--- src/rtl/fp_add_pkg.sv ---
// Shared constants, field slices and FSM state type for the 16-bit FP adder.
package fp_add_pkg;

  localparam int EXP_W     = 5;
  localparam int FRAC_W    = 10;
  localparam int MAX_ALIGN = 12;

  // Unsigned significand with headroom bit, and its signed form for the add.
  localparam int SIG_W = FRAC_W + 2;
  localparam int SUM_W = FRAC_W + 3;
  // Alignment counter only needs to reach MAX_ALIGN.
  localparam int CNT_W = 4;

  localparam int SIGN_BIT = 15;
  localparam int EXP_HI   = 14;
  localparam int EXP_LO   = 10;

  typedef enum logic [2:0] {
    IDLE  = 3'd0,
    ALIGN = 3'd1,
    ADD   = 3'd2,
    NORM  = 3'd3,
    DONE  = 3'd4
  } state_t;

  // {headroom 0, implicit 1, stored fraction}
  function automatic logic [SIG_W-1:0] sig_of(input logic [15:0] w);
    return {1'b0, 1'b1, w[FRAC_W-1:0]};
  endfunction

endpackage

--- src/rtl/fp_add_sequencer_if.sv ---
// Operand/result bundle for fp_add_sequencer.
// Handshake: a transfer happens on a rising clock edge where valid && ready
// are both high; valid, once raised, is held with its data until that edge.
interface fp_add_sequencer_if;
  logic        in_valid;
  logic        in_ready;
  logic [15:0] in_a;
  logic [15:0] in_b;
  logic        out_valid;
  logic        out_ready;
  logic [15:0] result;
  logic        overflow;
  logic        underflow;
  logic        busy;

  // Operand source / result consumer side
  modport master (
    output in_valid, in_a, in_b, out_ready,
    input  in_ready, out_valid, result, overflow, underflow, busy
  );

  // Adder side
  modport slave (
    input  in_valid, in_a, in_b, out_ready,
    output in_ready, out_valid, result, overflow, underflow, busy
  );
endinterface

--- src/rtl/fp_align_shifter.sv ---
// Counted right-shift register used to align the smaller significand.
module fp_align_shifter
  import fp_add_pkg::*;
(
  input  logic             clk,
  input  logic             reset,
  input  logic             load,
  input  logic             shift,
  input  logic [SIG_W-1:0] load_val,
  input  logic [CNT_W-1:0] load_cnt,
  output logic [SIG_W-1:0] value,
  output logic             done
);

  logic [CNT_W-1:0] cnt;

  // Load value/count, or shift right by one (truncating) while count remains
  always_ff @(posedge clk or posedge reset) begin
    if (reset) begin
      value <= '0;
      cnt   <= '0;
    end else if (load) begin
      value <= load_val;
      cnt   <= load_cnt;
    end else if (shift && cnt != '0) begin
      value <= value >> 1;
      cnt   <= cnt - CNT_W'(1);
    end
  end

  // High when a shift this cycle leaves the count at zero (alignment finishes)
  assign done = (cnt <= CNT_W'(1));

endmodule

--- src/rtl/fp_add_sequencer.sv ---
// Multi-cycle half-precision adder: align, one signed add, serial normalise.
module fp_add_sequencer
  import fp_add_pkg::*;
(
  input  logic                 clk,
  input  logic                 reset,
  fp_add_sequencer_if.slave    bus,
  output state_t               state_dbg
);

  state_t state, state_nxt;

  logic             accept, out_hs;
  logic [EXP_W-1:0] exp_a, exp_b, exp_diff;
  logic             a_zero, b_zero, a_is_ref;
  logic [CNT_W-1:0] align_cnt;

  logic [SIG_W-1:0] ref_sig, mag;
  logic             ref_sign, oth_sign, rsign;
  logic [EXP_W-1:0] ref_exp, wexp, wexp_dn;
  logic [15:0]      result_q;
  logic             ovf_q, unf_q;

  logic [SIG_W-1:0] sh_val;
  logic             sh_done;

  logic [SUM_W-1:0] ref_t, oth_t, sum_t;
  logic             sum_neg;
  logic [SIG_W-1:0] sum_mag;

  assign accept   = bus.in_valid && bus.in_ready;
  assign out_hs   = bus.out_valid && bus.out_ready;
  assign exp_a    = bus.in_a[EXP_HI:EXP_LO];
  assign exp_b    = bus.in_b[EXP_HI:EXP_LO];
  assign a_zero   = (exp_a == '0);
  assign b_zero   = (exp_b == '0);
  assign a_is_ref = (exp_a >= exp_b);
  assign exp_diff = a_is_ref ? (exp_a - exp_b) : (exp_b - exp_a);
  assign align_cnt = (exp_diff > EXP_W'(MAX_ALIGN)) ? CNT_W'(MAX_ALIGN)
                                                    : exp_diff[CNT_W-1:0];

  fp_align_shifter u_align (
    .clk      (clk),
    .reset    (reset),
    .load     (accept),
    .shift    (state == ALIGN),
    .load_val (a_is_ref ? sig_of(bus.in_b) : sig_of(bus.in_a)),
    .load_cnt (align_cnt),
    .value    (sh_val),
    .done     (sh_done)
  );

  // Signed add of the reference and aligned significands, then magnitude
  always_comb begin
    ref_t   = ref_sign ? (SUM_W'(0) - {1'b0, ref_sig}) : {1'b0, ref_sig};
    oth_t   = oth_sign ? (SUM_W'(0) - {1'b0, sh_val})  : {1'b0, sh_val};
    sum_t   = ref_t + oth_t;
    sum_neg = sum_t[SUM_W-1];
    sum_mag = sum_neg ? SIG_W'(SUM_W'(0) - sum_t) : sum_t[SIG_W-1:0];
  end

  assign wexp_dn = wexp - EXP_W'(1);

  // State register
  always_ff @(posedge clk or posedge reset) begin
    if (reset) state <= IDLE;
    else       state <= state_nxt;
  end

  // Next-state decode
  always_comb begin
    state_nxt = state;
    case (state)
      IDLE: begin
        if (accept) begin
          if (a_zero || b_zero)     state_nxt = DONE;
          else if (align_cnt != '0) state_nxt = ALIGN;
          else                      state_nxt = ADD;
        end
      end
      ALIGN: if (sh_done) state_nxt = ADD;
      ADD:   state_nxt = (sum_mag == '0) ? DONE : NORM;
      NORM: begin
        if (mag[SIG_W-1])         state_nxt = DONE;
        else if (!mag[SIG_W-2])   state_nxt = (wexp_dn == '0) ? DONE : NORM;
        else                      state_nxt = DONE;
      end
      DONE:  if (out_hs) state_nxt = IDLE;
      default: state_nxt = IDLE;
    endcase
  end

  // Operand capture, add, normalisation steps and the held result register
  always_ff @(posedge clk or posedge reset) begin
    if (reset) begin
      ref_sig  <= '0;
      ref_sign <= 1'b0;
      oth_sign <= 1'b0;
      ref_exp  <= '0;
      mag      <= '0;
      wexp     <= '0;
      rsign    <= 1'b0;
      result_q <= '0;
      ovf_q    <= 1'b0;
      unf_q    <= 1'b0;
    end else begin
      case (state)
        IDLE: begin
          if (accept) begin
            ovf_q    <= 1'b0;
            unf_q    <= 1'b0;
            ref_sig  <= a_is_ref ? sig_of(bus.in_a) : sig_of(bus.in_b);
            ref_exp  <= a_is_ref ? exp_a : exp_b;
            ref_sign <= a_is_ref ? bus.in_a[SIGN_BIT] : bus.in_b[SIGN_BIT];
            oth_sign <= a_is_ref ? bus.in_b[SIGN_BIT] : bus.in_a[SIGN_BIT];
            // A zero operand passes the other through; exp 0 fractions are ignored
            if (a_zero && b_zero) result_q <= 16'h0000;
            else if (a_zero)      result_q <= bus.in_b;
            else if (b_zero)      result_q <= bus.in_a;
          end
        end
        ADD: begin
          mag   <= sum_mag;
          wexp  <= ref_exp;
          rsign <= sum_neg;
          if (sum_mag == '0) result_q <= 16'h0000;
        end
        NORM: begin
          if (mag[SIG_W-1]) begin
            if (wexp == {EXP_W{1'b1}}) begin
              result_q <= {rsign, {EXP_W{1'b1}}, {FRAC_W{1'b0}}};
              ovf_q    <= 1'b1;
            end else begin
              result_q <= {rsign, wexp + EXP_W'(1), mag[FRAC_W:1]};
            end
          end else if (!mag[SIG_W-2]) begin
            mag  <= mag << 1;
            wexp <= wexp_dn;
            if (wexp_dn == '0) begin
              result_q <= 16'h0000;
              unf_q    <= 1'b1;
            end
          end else begin
            result_q <= {rsign, wexp, mag[FRAC_W-1:0]};
          end
        end
        default: ;
      endcase
    end
  end

  assign bus.in_ready  = (state == IDLE);
  assign bus.out_valid = (state == DONE);
  assign bus.busy      = (state != IDLE);
  assign bus.result    = result_q;
  assign bus.overflow  = ovf_q;
  assign bus.underflow = unf_q;
  assign state_dbg     = state;

endmodule

--- src/flat_wrapper.sv ---
// flat-port wrapper written by rule: the top's interface ports become plain ports
module fp_add_sequencer_flat import fp_add_pkg::*;
  (clk, reset, state_dbg, bus_in_valid, bus_in_a, bus_in_b, bus_out_ready, bus_in_ready, bus_out_valid, bus_result, bus_overflow, bus_underflow, bus_busy);
  fp_add_sequencer_if bus_i ();
  input  logic clk;
  input  logic reset;
  output state_t state_dbg;
  input wire logic [$bits(bus_i.in_valid)-1:0] bus_in_valid;
  input wire logic [$bits(bus_i.in_a)-1:0] bus_in_a;
  input wire logic [$bits(bus_i.in_b)-1:0] bus_in_b;
  input wire logic [$bits(bus_i.out_ready)-1:0] bus_out_ready;
  output wire logic [$bits(bus_i.in_ready)-1:0] bus_in_ready;
  output wire logic [$bits(bus_i.out_valid)-1:0] bus_out_valid;
  output wire logic [$bits(bus_i.result)-1:0] bus_result;
  output wire logic [$bits(bus_i.overflow)-1:0] bus_overflow;
  output wire logic [$bits(bus_i.underflow)-1:0] bus_underflow;
  output wire logic [$bits(bus_i.busy)-1:0] bus_busy;
  assign bus_i.in_valid = bus_in_valid;
  assign bus_i.in_a = bus_in_a;
  assign bus_i.in_b = bus_in_b;
  assign bus_i.out_ready = bus_out_ready;
  assign bus_in_ready = bus_i.in_ready;
  assign bus_out_valid = bus_i.out_valid;
  assign bus_result = bus_i.result;
  assign bus_overflow = bus_i.overflow;
  assign bus_underflow = bus_i.underflow;
  assign bus_busy = bus_i.busy;
  fp_add_sequencer u_core (.clk(clk), .reset(reset), .bus(bus_i), .state_dbg(state_dbg));
endmodule
--- config.mk ---
export PLATFORM = asap7
export DESIGN_NAME = fp_add_sequencer_flat
export DESIGN_NICKNAME = d
export VERILOG_FILES = /design/src/rtl/fp_add_pkg.sv /design/src/rtl/fp_add_sequencer_if.sv /design/src/rtl/fp_align_shifter.sv /design/src/rtl/fp_add_sequencer.sv /design/src/flat_wrapper.sv
export SDC_FILE = /design/constraint.sdc
export NUM_CORES = 1
export LEC_CHECK = 0
export BUFFER_PORTS_ARGS = -buffer_cell BUFx2_ASAP7_75t_R
export CORE_ASPECT_RATIO = 0.7
export CORE_MARGIN = 2.5
export CORE_UTILIZATION = 60
export CORNER = TC
export DETAILED_ROUTE_END_ITERATION = 10
export PLACE_DENSITY = 0.86
export SLEW_MARGIN = 30
export SYNTH_ARGS = -nofsm -noshare
export SYNTH_HDL_FRONTEND = slang
export SYNTH_SLANG_ARGS = --single-unit
--- constraint.sdc ---
# times in ps, capacitances in fF
create_clock -name clk -period 680 [get_ports clk]
set_input_delay 0 -clock clk [delete_from_list [all_inputs] [get_ports clk]]
set_output_delay 0 -clock clk [all_outputs]
set_load 1 [all_outputs]
# Word-level counts from Yosys, hierarchy flattened
# Cells that the tools add are included.
# word_totals
regBits	74
latch_bits	0
ram_bits	0
rom_bits	0
inputBits	36
elab_cells	115
memories	0
# classes
n_addsub	9
multipliers	0
div	0
magnitude_cmp	3
eq_ne	16
shifts	0
mux	48
n_bitwise	0
n_reduce_logical	24
# op_table
cell	count
16-bit two-way mux	8
12-bit two-way mux	4
16-bit one-hot mux with 3 select lines	1
13-bit two-way mux	2
1-bit by 12-bit subtractor with 13-bit output, first input constant	2
3-bit two-way mux	8
12-bit one-hot mux with 2 select lines	1
10-bit two-way mux	2
5-bit two-way mux	4
5-bit logical NOT	3
15-bit two-way mux	1
3-bit one-hot mux with 5 select lines	1
13-bit adder	1
12-bit logical NOT	1
4-bit two-way mux	3
1-bit by 12-bit subtractor with 12-bit output, first input constant	1
11-bit two-way mux	1
2-bit by 1-bit != test with 1-bit output, second input constant	5
5-bit one-hot mux with 2 select lines	1
5-bit AND reduction	2
5-bit subtractor	2
1-bit two-way mux	8
2-bit != test, second input constant	4
4-bit nonzero test	2
other kinds (22)	32

# Longest topological paths before layout
# Gate-level depths: netlist of run 1.
# depth
ltp_word	9
mapped_depth	18
mapped_depth_nobuf	14

# By module
# Synthesis of run 1 repeated with hierarchy kept, for this count alone.
# hier_totals
cells_unflattened	778
area_unflattened_um2	99.611
# by_module_without_submodules
module	n_inst	cells_per_inst	area_per_inst_um2	seq_area_each_um2
fp_add_sequencer	1	672	84.608	21.608
fp_align_shifter	1	106	15.003	6.065

# Least setup slack after synthesis of run 1
# No wires, ideal clock.
# synth_path
path_kind	flip-flop to flip-flop
start	register u_core.ref_sig[1]
end	register u_core.result_q[0], in the netlist u_core.bus.result[0]
setup_ps	26.9
arrival_ps	597.7
required_time_ps	653.1
setup_slack_ps	55.4
path_stages_with_launch	18
n_path_buf	4
synth_period_minus_slack_ps	624.6
cell_sequence	DFFASRHQNx1 > AND4x1 > BUFx6f > AOI211x1 > AOI211x1 > OA222x2 > OA21x2 > AO21x1 > MAJx2 > MAJx2 > FAx1 > NAND2x1 > OR5x1 > BUFx6f > AO21x1 > BUFx6f > BUFx12f > AOI21x1
# synth_between
elab_chain_len	8
# synth_lines
element	line_no	text
start: declaration	fp_add_sequencer.sv:18	logic [SIG_W-1:0] ref_sig, mag;
start signal: assignment	fp_add_sequencer.sv:112	ref_sig <= a_is_ref ? sig_of(bus.in_a) : sig_of(bus.in_b);
1-bit by 12-bit subtractor with 13-bit output	fp_add_sequencer.sv:55	ref_t = ref_sign ? (SUM_W'(0) - {1'b0, ref_sig}) : {1'b0, ref_sig};
13-bit two-way mux (*)	fp_add_sequencer.sv:55	
13-bit adder (*)	fp_add_sequencer.sv:57	sum_t = ref_t + oth_t;
1-bit by 12-bit subtractor with 12-bit output	fp_add_sequencer.sv:59	sum_mag = sum_neg ? SIG_W'(SUM_W'(0) - sum_t) : sum_t[SIG_W-1:0];
12-bit two-way mux (*)	fp_add_sequencer.sv:59	
12-bit logical NOT (*)	fp_add_sequencer.sv:126	if (sum_mag == '0) result_q <= 16'h0000;
2-bit by 1-bit != test with 1-bit output (no source line) (*)	-	
5-bit AND reduction (no source line) (*)	-	
end signal: assignment	fp_add_sequencer.sv:131	result_q <= {rsign, {EXP_W{1'b1}}, {FRAC_W{1'b0}}};
end signal: assignment	fp_add_sequencer.sv:134	result_q <= {rsign, wexp + EXP_W'(1), mag[FRAC_W:1]};
end signal: assignment	fp_add_sequencer.sv:144	result_q <= {rsign, wexp, mag[FRAC_W-1:0]};
end: declaration	fp_add_sequencer.sv:21	logic [15:0] result_q;
# Every way passes the cells marked *; elsewhere a longest branch is shown, timed or not.
# A chain may end at the register's enable or synchronous reset.

# Final worst setup path of run 1
# layout_path
start	register u_core.oth_sign
end	register u_core.result_q[12], in the netlist u_core.bus.result[12]
# layout_between
elab_chain_len	7
# layout_lines
element	line_no	text
start: declaration	fp_add_sequencer.sv:19	logic ref_sign, oth_sign, rsign;
start signal: assignment	fp_add_sequencer.sv:115	oth_sign <= a_is_ref ? bus.in_b[SIGN_BIT] : bus.in_a[SIGN_BIT];
13-bit two-way mux (*)	fp_add_sequencer.sv:56	oth_t = oth_sign ? (SUM_W'(0) - {1'b0, sh_val}) : {1'b0, sh_val};
13-bit adder (*)	fp_add_sequencer.sv:57	
1-bit by 12-bit subtractor with 12-bit output	fp_add_sequencer.sv:59	
12-bit two-way mux (*)	fp_add_sequencer.sv:59	
12-bit logical NOT (*)	fp_add_sequencer.sv:126	
2-bit by 1-bit != test with 1-bit output (no source line) (*)	-	
5-bit AND reduction (no source line) (*)	-	
# Marks and branches as above.

==> results of run 1 <==
## sequential cells by signal (all words and copies together) (netlist names)
signal                flops
u_core.mag               12
u_core.bus.overflow       1
u_core.ref_exp            5
u_core.u_align.cnt        4
u_core.bus.underflow      1
u_core.ref_sig           11
u_core.bus.result        16
u_core.ref_sign           1
u_core.oth_sign           1
u_core.state_dbg          3
u_core.rsign              1
u_core.u_align.value     11
u_core.wexp               5
## synthesized netlist by cell type, types with 2 or more instances
master / count
AO21x1: 97
AND2x2: 33
OR2x2: 12
OAI22x1: 16
NAND2x1: 42
DFFASRHQNx1: 72
AND4x1: 9
AO31x2: 6
BUFx2: 46
INVx1: 61
OR4x1: 8
OR5x1: 3
OR3x1: 31
OA211x2: 33
OA21x2: 40
BUFx6f: 4
MAJx2: 11
FAx1: 2
AND5x1: 4
BUFx3: 3
AO211x2: 2
OAI21x1: 16
AO32x1: 18
XNOR2x1: 3
NOR2x1: 18
AOI211x1: 20
AND3x1: 37
NOR3x1: 4
XNOR2x2: 21
AO22x1: 7
OA22x2: 2
OA31x2: 3
AOI22x1: 3
AOI21x1: 34
XOR2x2: 22
NAND3x1: 2
## power groups by stage
stage / Sequential [uW] / Clock (uW) / Combinational, uW
after floorplan: 269 / 0 / 1090
after global placement: 298 / 0 / 1210
after detailed placement: 300 / 0 / 1230
after CTS: 296 / 89.9 / 1240
after global routing: 303 / 93.8 / 1310
final: 299 / 89.8 / 1260
## final cells by class
cell class / instances / area, sq um
Multi-Input combinational cell: 563 / 63.0
Tap cell: 76 / 2.22
Timing Repair Buffer: 150 / 12.3
Inverter: 61 / 2.68
Sequential cell: 72 / 27.3
Clock buffer: 12 / 1.40
Clock inverter: 4 / 0.612
Fill cell: 735 / 43.1
Tie cell: 72 / 3.15
## cells by family after synthesis
| kind of cell | count (synthesis) |
|---|---|
| xor gates and xnor gates | 46 |
| other | 1 |
| adders and majority gates | 13 |
| DFF | 72 |
| and+or+nand+nor | 204 |
| AOI/OAI and AO/OA | 300 |
| buffers and inverters | 116 |
## tightest hold or removal path: stages
cell and delay [ps]:
BUFx2 17, AO21x1 21, OA211x2 30, AO21x1 19
## how the worst max path moves through the flow
| stage | start | end |
|---|---|---|
| global placement | u_core.oth_sign | u_core.bus.result[15] |
| floorplan | u_core.ref_sig[1] | u_core.bus.result[0] |
| global route | u_core.oth_sign | u_core.bus.result[11] |
| detailed placement | u_core.oth_sign | u_core.bus.result[12] |
| CTS | u_core.oth_sign | u_core.bus.result[12] |
| finish | u_core.oth_sign | u_core.bus.result[12] |
## routing by layer
metal	part of all wire, %	vias to the layer above	GRT usage [%]	wire, um
M7	0	-	0	0
M6	0.20	0	0	5
M5	2.7	4	1.85	70
M4	18	82	4.58	461
M3	48	910	18.2	1220
M2	31	4491	20.7	794
M1	-	2992	-	-
## what timing repair did
item / 4_1_cts / 5_1_grt
setup buffers: 0 / 2
setup endpoints to repair: 0 / 15
hold buffers: 55 / 0
endpoints found under the hold margin: 66 / 0
## through the flow
| step | total power (uW) | instance area (sq um) | setup slack, ps | hold slack [ps] | utilization [%] |
|---|---|---|---|---|---|
| after floorplan | 1360 | 101 | 55.4 | 23.8 | - |
| after global placement | 1500 | 105 | 35.1 | 45.3 | 67.5 |
| after detailed placement | 1530 | 106 | 17.2 | 31.6 | 67.9 |
| after CTS | 1630 | 112 | 18.2 | 1.43 | 71.8 |
| after global routing | 1710 | 113 | 54.5 | 0.654 | 72.3 |
| final | 1650 | 113 | 69.0 | 3.46 | 72.3 |
==> metrics.cfg, run 1 <==
[placed_design]
port_buffers=59
place_inst=933
globalplace.congestion=0.631
dpl.hpwl_um=1940

[pwr]
clockPowerShare_pct=5.4
ir_drop_uv=8300
seqPwrFrac_pct=18.1
power.density_nw_per_um2=14700
p_sw_uw=738
swShare_pct=44.7
p_int_uw=914
comb_power_share_pct=76.5
p_leak_uw=0.0792

[synth]
ys_seq_area_share_pct=28.0
syn_area_sq_um=97.6
ys_ff_latch=72
yosys.area_share.simple_pct=19.3
synthTopCellsByArea=DFFASRHQNx1 28%, AO21x1 8.7%, OA21x2 4.2%
yosysUniqueCellTypes=43
synth_xor_area_share_pct=7.61
synth_compound_area_share_pct=35.8
synth_async_sr_flop_share_pct=100
postSynthCellCount=752
syn-mean-instance-area_sq_um=0.130
synth_warnings=1
yosysTopAreaCell=DFFASRHQNx1
ys.flop_type=DFFASRHQNx1
yosys.area.top_type_share_pct=28.0
synthAdderAreaFrac_pct=1.90
synth_comb_area_leader=compound AO/OA/AOI/OAI gates

[timing]
min_period_ps=611
finalClockSkew_ps=4.97
rsz0062_at_grt=false
fin_crit_sh_pct=89.9
hold_violations=0
tightest_slew_ps=207
fin_setup_tns_ps=0
max_freq_mhz=1640
slew_viol_final=0
slew_headroom_pct=35.3
finalSetupViolations=0

[critical_path]
critical-path-max-stage-delay_ps=87
critPathRequiredTime_ps=727
reg2reg_depth=16
worstSetupStartpointType=flip-flop
rr_endpoint=u_core.bus.result[12]
rr_startpoint=u_core.oth_sign
path_buf_inv=3
crit_path_end_kind=flip-flop
path_depth=16
crit_type=flip-flop to flip-flop
r2r_setup_slack_ps=69
worstPathCellList=BUFx6f -> OR2x2 -> AO21x1 -> OA211x2 -> OA222x2 -> OA21x2 -> AO21x1 -> MAJx2 -> MAJx2 -> FAx1 -> BUFx3 -> NAND2x1 -> OR5x1 -> AO21x1 -> BUFx3 -> AOI21x1
cp_slowest_cell=DFFASRHQNx1
critPathTopFamily=compound AO/OA/AOI/OAI gates
critPathArrivalTime_ps=658
cpMostUsedCell=AO21x1
cp_max_fo=16

[final_layout]
final_layout_size_suffix_gt1_share_pct=38.0
syn_to_final_growth_pct=15.4
instances_no_fill=1010
final_nets=967
layout_commonest_cell=BUFx2
final_cell_mix=115 x BUFx2, 97 x AO21x1, 72 x DFFASRHQNx1, 72 x TIEHIx1, 60 x INVx1
n_antenna_cell=0

[global_route]
grt_pass1_vias=7250
grt_start_max_net_pins=33
grt_pass1_wl_um=3860
grt_usage_pct=9.32
grt-ovfl-total=0

[floorplanning]
fp.dieW_um=20.2
die-area_sq_um=317
num_io_pins=60
core_sq_um=156
die_y_um=15.7
start_util_pct=62.7
rows=38

[drt]
viasPerCell=8.40
drt-wirelength-per-cell_um=2.52
drtAntennaViolNets=0
vias=8479
post-route-drc-count=0
dr.pass1.iters=4
routed_wl_um=2550
first_iter_violations=294

[clock_network]
clkLatencyLatePin_ps=66
ctsRootBufferMaster=BUFx4
htreeDepth=3
cts_resized=0
cts_buffers=9
path_clk_slew_ps=26
cts.path.max_buffers=2
cts_sinks=72
cts_tree=done

[job]
cap_violations=0

[hold_path]
min_from=bus_in_a[9]
min_to=u_core.u_align.value[9]
hold_path_class=input pin to flip-flop
whs_path_depth=4

[run_status]
status=finished, final reports clean

No activity file was read; power rests on OpenSTA's default activity.
==> run 2, diff against run 1 <==
--- a/config.mk
+++ b/config.mk
@@ -12,6 +12,7 @@
 export CORNER = TC
 export DETAILED_ROUTE_END_ITERATION = 10
 export PLACE_DENSITY = 0.86
+export RECOVER_POWER = 25
 export SLEW_MARGIN = 30
 export SYNTH_ARGS = -nofsm -noshare
 export SYNTH_HDL_FRONTEND = slang
==> metrics.cfg, run 2 (synthesis results as in run 1) <==
[run_status]
status=finished, final reports clean

[pwr]
p_leak_uw=0.0783  ; -1.2%
power.density_nw_per_um2=14700  ; +0.46%
ir_drop_uv=8220  ; -0.99%

[final_layout]
fin_util_pct=72.0  ; -0.33 points
final_cell_mix=118 x BUFx2, 97 x AO21x1, 72 x DFFASRHQNx1, 72 x TIEHIx1, 60 x INVx1
largest_register_ff_count=16  ; unchanged
final_nets=967  ; unchanged
syn_to_final_growth_pct=14.9
final_layout_size_suffix_gt1_share_pct=38.0  ; unchanged
layout_commonest_cell=BUFx2
n_antenna_cell=0  ; unchanged

[clock_network]
clkLatencyLatePin_ps=65  ; about the same
cts_sinks=72  ; unchanged
htreeDepth=3  ; unchanged
cts_tree=done
cts.path.max_buffers=2  ; unchanged
cts_resized=0  ; unchanged
path_clk_slew_ps=26  ; about the same
ctsRootBufferMaster=BUFx4
cts_buffers=9  ; unchanged

[placed_design]
globalplace.congestion=0.631  ; unchanged
port_buffers=59  ; unchanged
dpl.hpwl_um=1940  ; unchanged

[floorplanning]
die-area_sq_um=317  ; unchanged
num_io_pins=60  ; unchanged
rows=38  ; unchanged
die_y_um=15.7  ; unchanged
core_sq_um=156  ; unchanged
start_util_pct=62.7  ; unchanged
fp.dieW_um=20.2  ; unchanged

[timing]
finalClockSkew_ps=4.82  ; -0.148 ps
rsz0062_at_grt=false
min_period_ps=611  ; -0.0352 ps
finalSetupViolations=0  ; unchanged
slew_viol_final=0  ; unchanged
hold_violations=0  ; unchanged
max_freq_mhz=1640  ; about the same
slew_headroom_pct=35.3  ; about the same
fin_setup_tns_ps=0  ; unchanged
tightest_slew_ps=207  ; +0.0487 ps
fin_crit_sh_pct=89.8  ; about the same

[critical_path]
rr_startpoint=u_core.oth_sign
critical-path-max-stage-delay_ps=87  ; about the same
crit_path_end_kind=flip-flop
cp-startpoint=u_core.oth_sign
cp_slowest_cell=DFFASRHQNx1
r2r_setup_slack_ps=69  ; about the same
critPathRequiredTime_ps=727  ; about the same
worstSetupStartpointType=flip-flop
cpMostUsedCell=AO21x1
crit_end=u_core.bus.result[12]
crit_type=flip-flop to flip-flop
rr_endpoint=u_core.bus.result[12]
worstPathCellList=BUFx6f -> OR2x2 -> AO21x1 -> OA211x2 -> OA222x2 -> OA21x2 -> AO21x1 -> MAJx2 -> MAJx2 -> FAx1 -> BUFx3 -> NAND2x1 -> OR5x1 -> AO21x1 -> BUFx3 -> AOI21x1
reg2reg_depth=16  ; unchanged
cp_max_fo=16  ; unchanged
critPathArrivalTime_ps=657  ; about the same

[drt]
post-route-drc-count=0  ; unchanged
vias=8458  ; -0.25%
dr.pass1.iters=6  ; +2
drt-wirelength-per-cell_um=2.53  ; +0.20%
first_iter_violations=289  ; -1.7%
drtAntennaViolNets=0  ; unchanged
viasPerCell=8.37  ; -0.25%
routed_wl_um=2550  ; +0.20%

[global_route]
grt.busiest_layer=M2
grt_usage_pct=9.32  ; unchanged
grt_pass1_wl_um=3860  ; unchanged
grt_start_max_net_pins=33  ; unchanged
grt.m4_usage_pct=4.58  ; unchanged
gr-usage-m3_pct=18.2  ; unchanged
grt_pass1_vias=7250  ; unchanged
grt_util_m2_pct=20.7  ; unchanged
grt-ovfl-total=0  ; unchanged

[job]
cap_violations=0  ; unchanged

[hold_path]
min_from=bus_in_a[9]
hold_path_class=input pin to flip-flop

## run 2: layout make-up
cell class	instances	area, sq um
multi-input cells	563	63.0
fillers	740	43.6
flip-flops and latches	72	27.3
repair buffers	150	11.8
tie cells	72	3.15
inverters	61	2.68
well taps	76	2.22
clock buffers	12	1.40
clock inverters	4	0.612
## run 2: how the worst min path moves through the flow
stage,endpoint,slack [ps],cells after the start
finish,u_core.u_align.value[9],4,4
floorplan,u_core.state_dbg[0],24,3
global route,u_core.u_align.value[8],0.7,4
detailed placement,u_core.mag[7],32,3
global placement,u_core.state_dbg[0],45,4
CTS,u_core.u_align.value[8],1,4
## run 2: what timing repair did
item	4_1_cts	5_1_grt
setup buffers	0	2
endpoints found under the hold margin	66	0
hold buffers	55	0
endpoints found under the setup margin	0	15
## run 2: stage by stage
stage | total power (uW) | std cells | instance area, sq um | worst slack [ps] | hold slack, ps
5_1_grt | 1700 | 1010 | 112 | 54.5 | 0.654
6_report | 1650 | 1010 | 112 | 69.0 | 3.66
2_1_floorplan | 1360 | 823 | 101 | 55.4 | 23.8
4_1_cts | 1630 | 1004 | 112 | 18.2 | 1.43
3_3_place_gp | 1500 | 931 | 105 | 35.1 | 45.3
3_5_place_dp | 1530 | 933 | 106 | 17.2 | 31.6
## run 2: report_power, final
part / leakage (uW) / internal [uW] / switching [uW] / total, uW
Combinational: 0.0630 / 657 / 606 / 1260
Sequential: 0.0130 / 215 / 84.3 / 299
Clock: 0.00226 / 41.1 / 48.8 / 89.9
## run 2: worst max-delay path, delay by kind of cell, from the launching register on
family                   cells  cell delay (ps)
AO/OA/AOI/OAI                7              200
AND/OR/NAND/NOR              3               92
adder cells (fa/ha/maj)      3              101
flip-flops                   1               87
buffers and inverters        3              102
## run 2: metal layers
metal	share of wire (%)	wire length, um	vias to the layer above
M1	-	-	2992
M2	32	808	4509
M3	48	1220	872
M4	18	455	81
M5	2.7	70	4
M6	0.039	1	0
M7	0	0	-
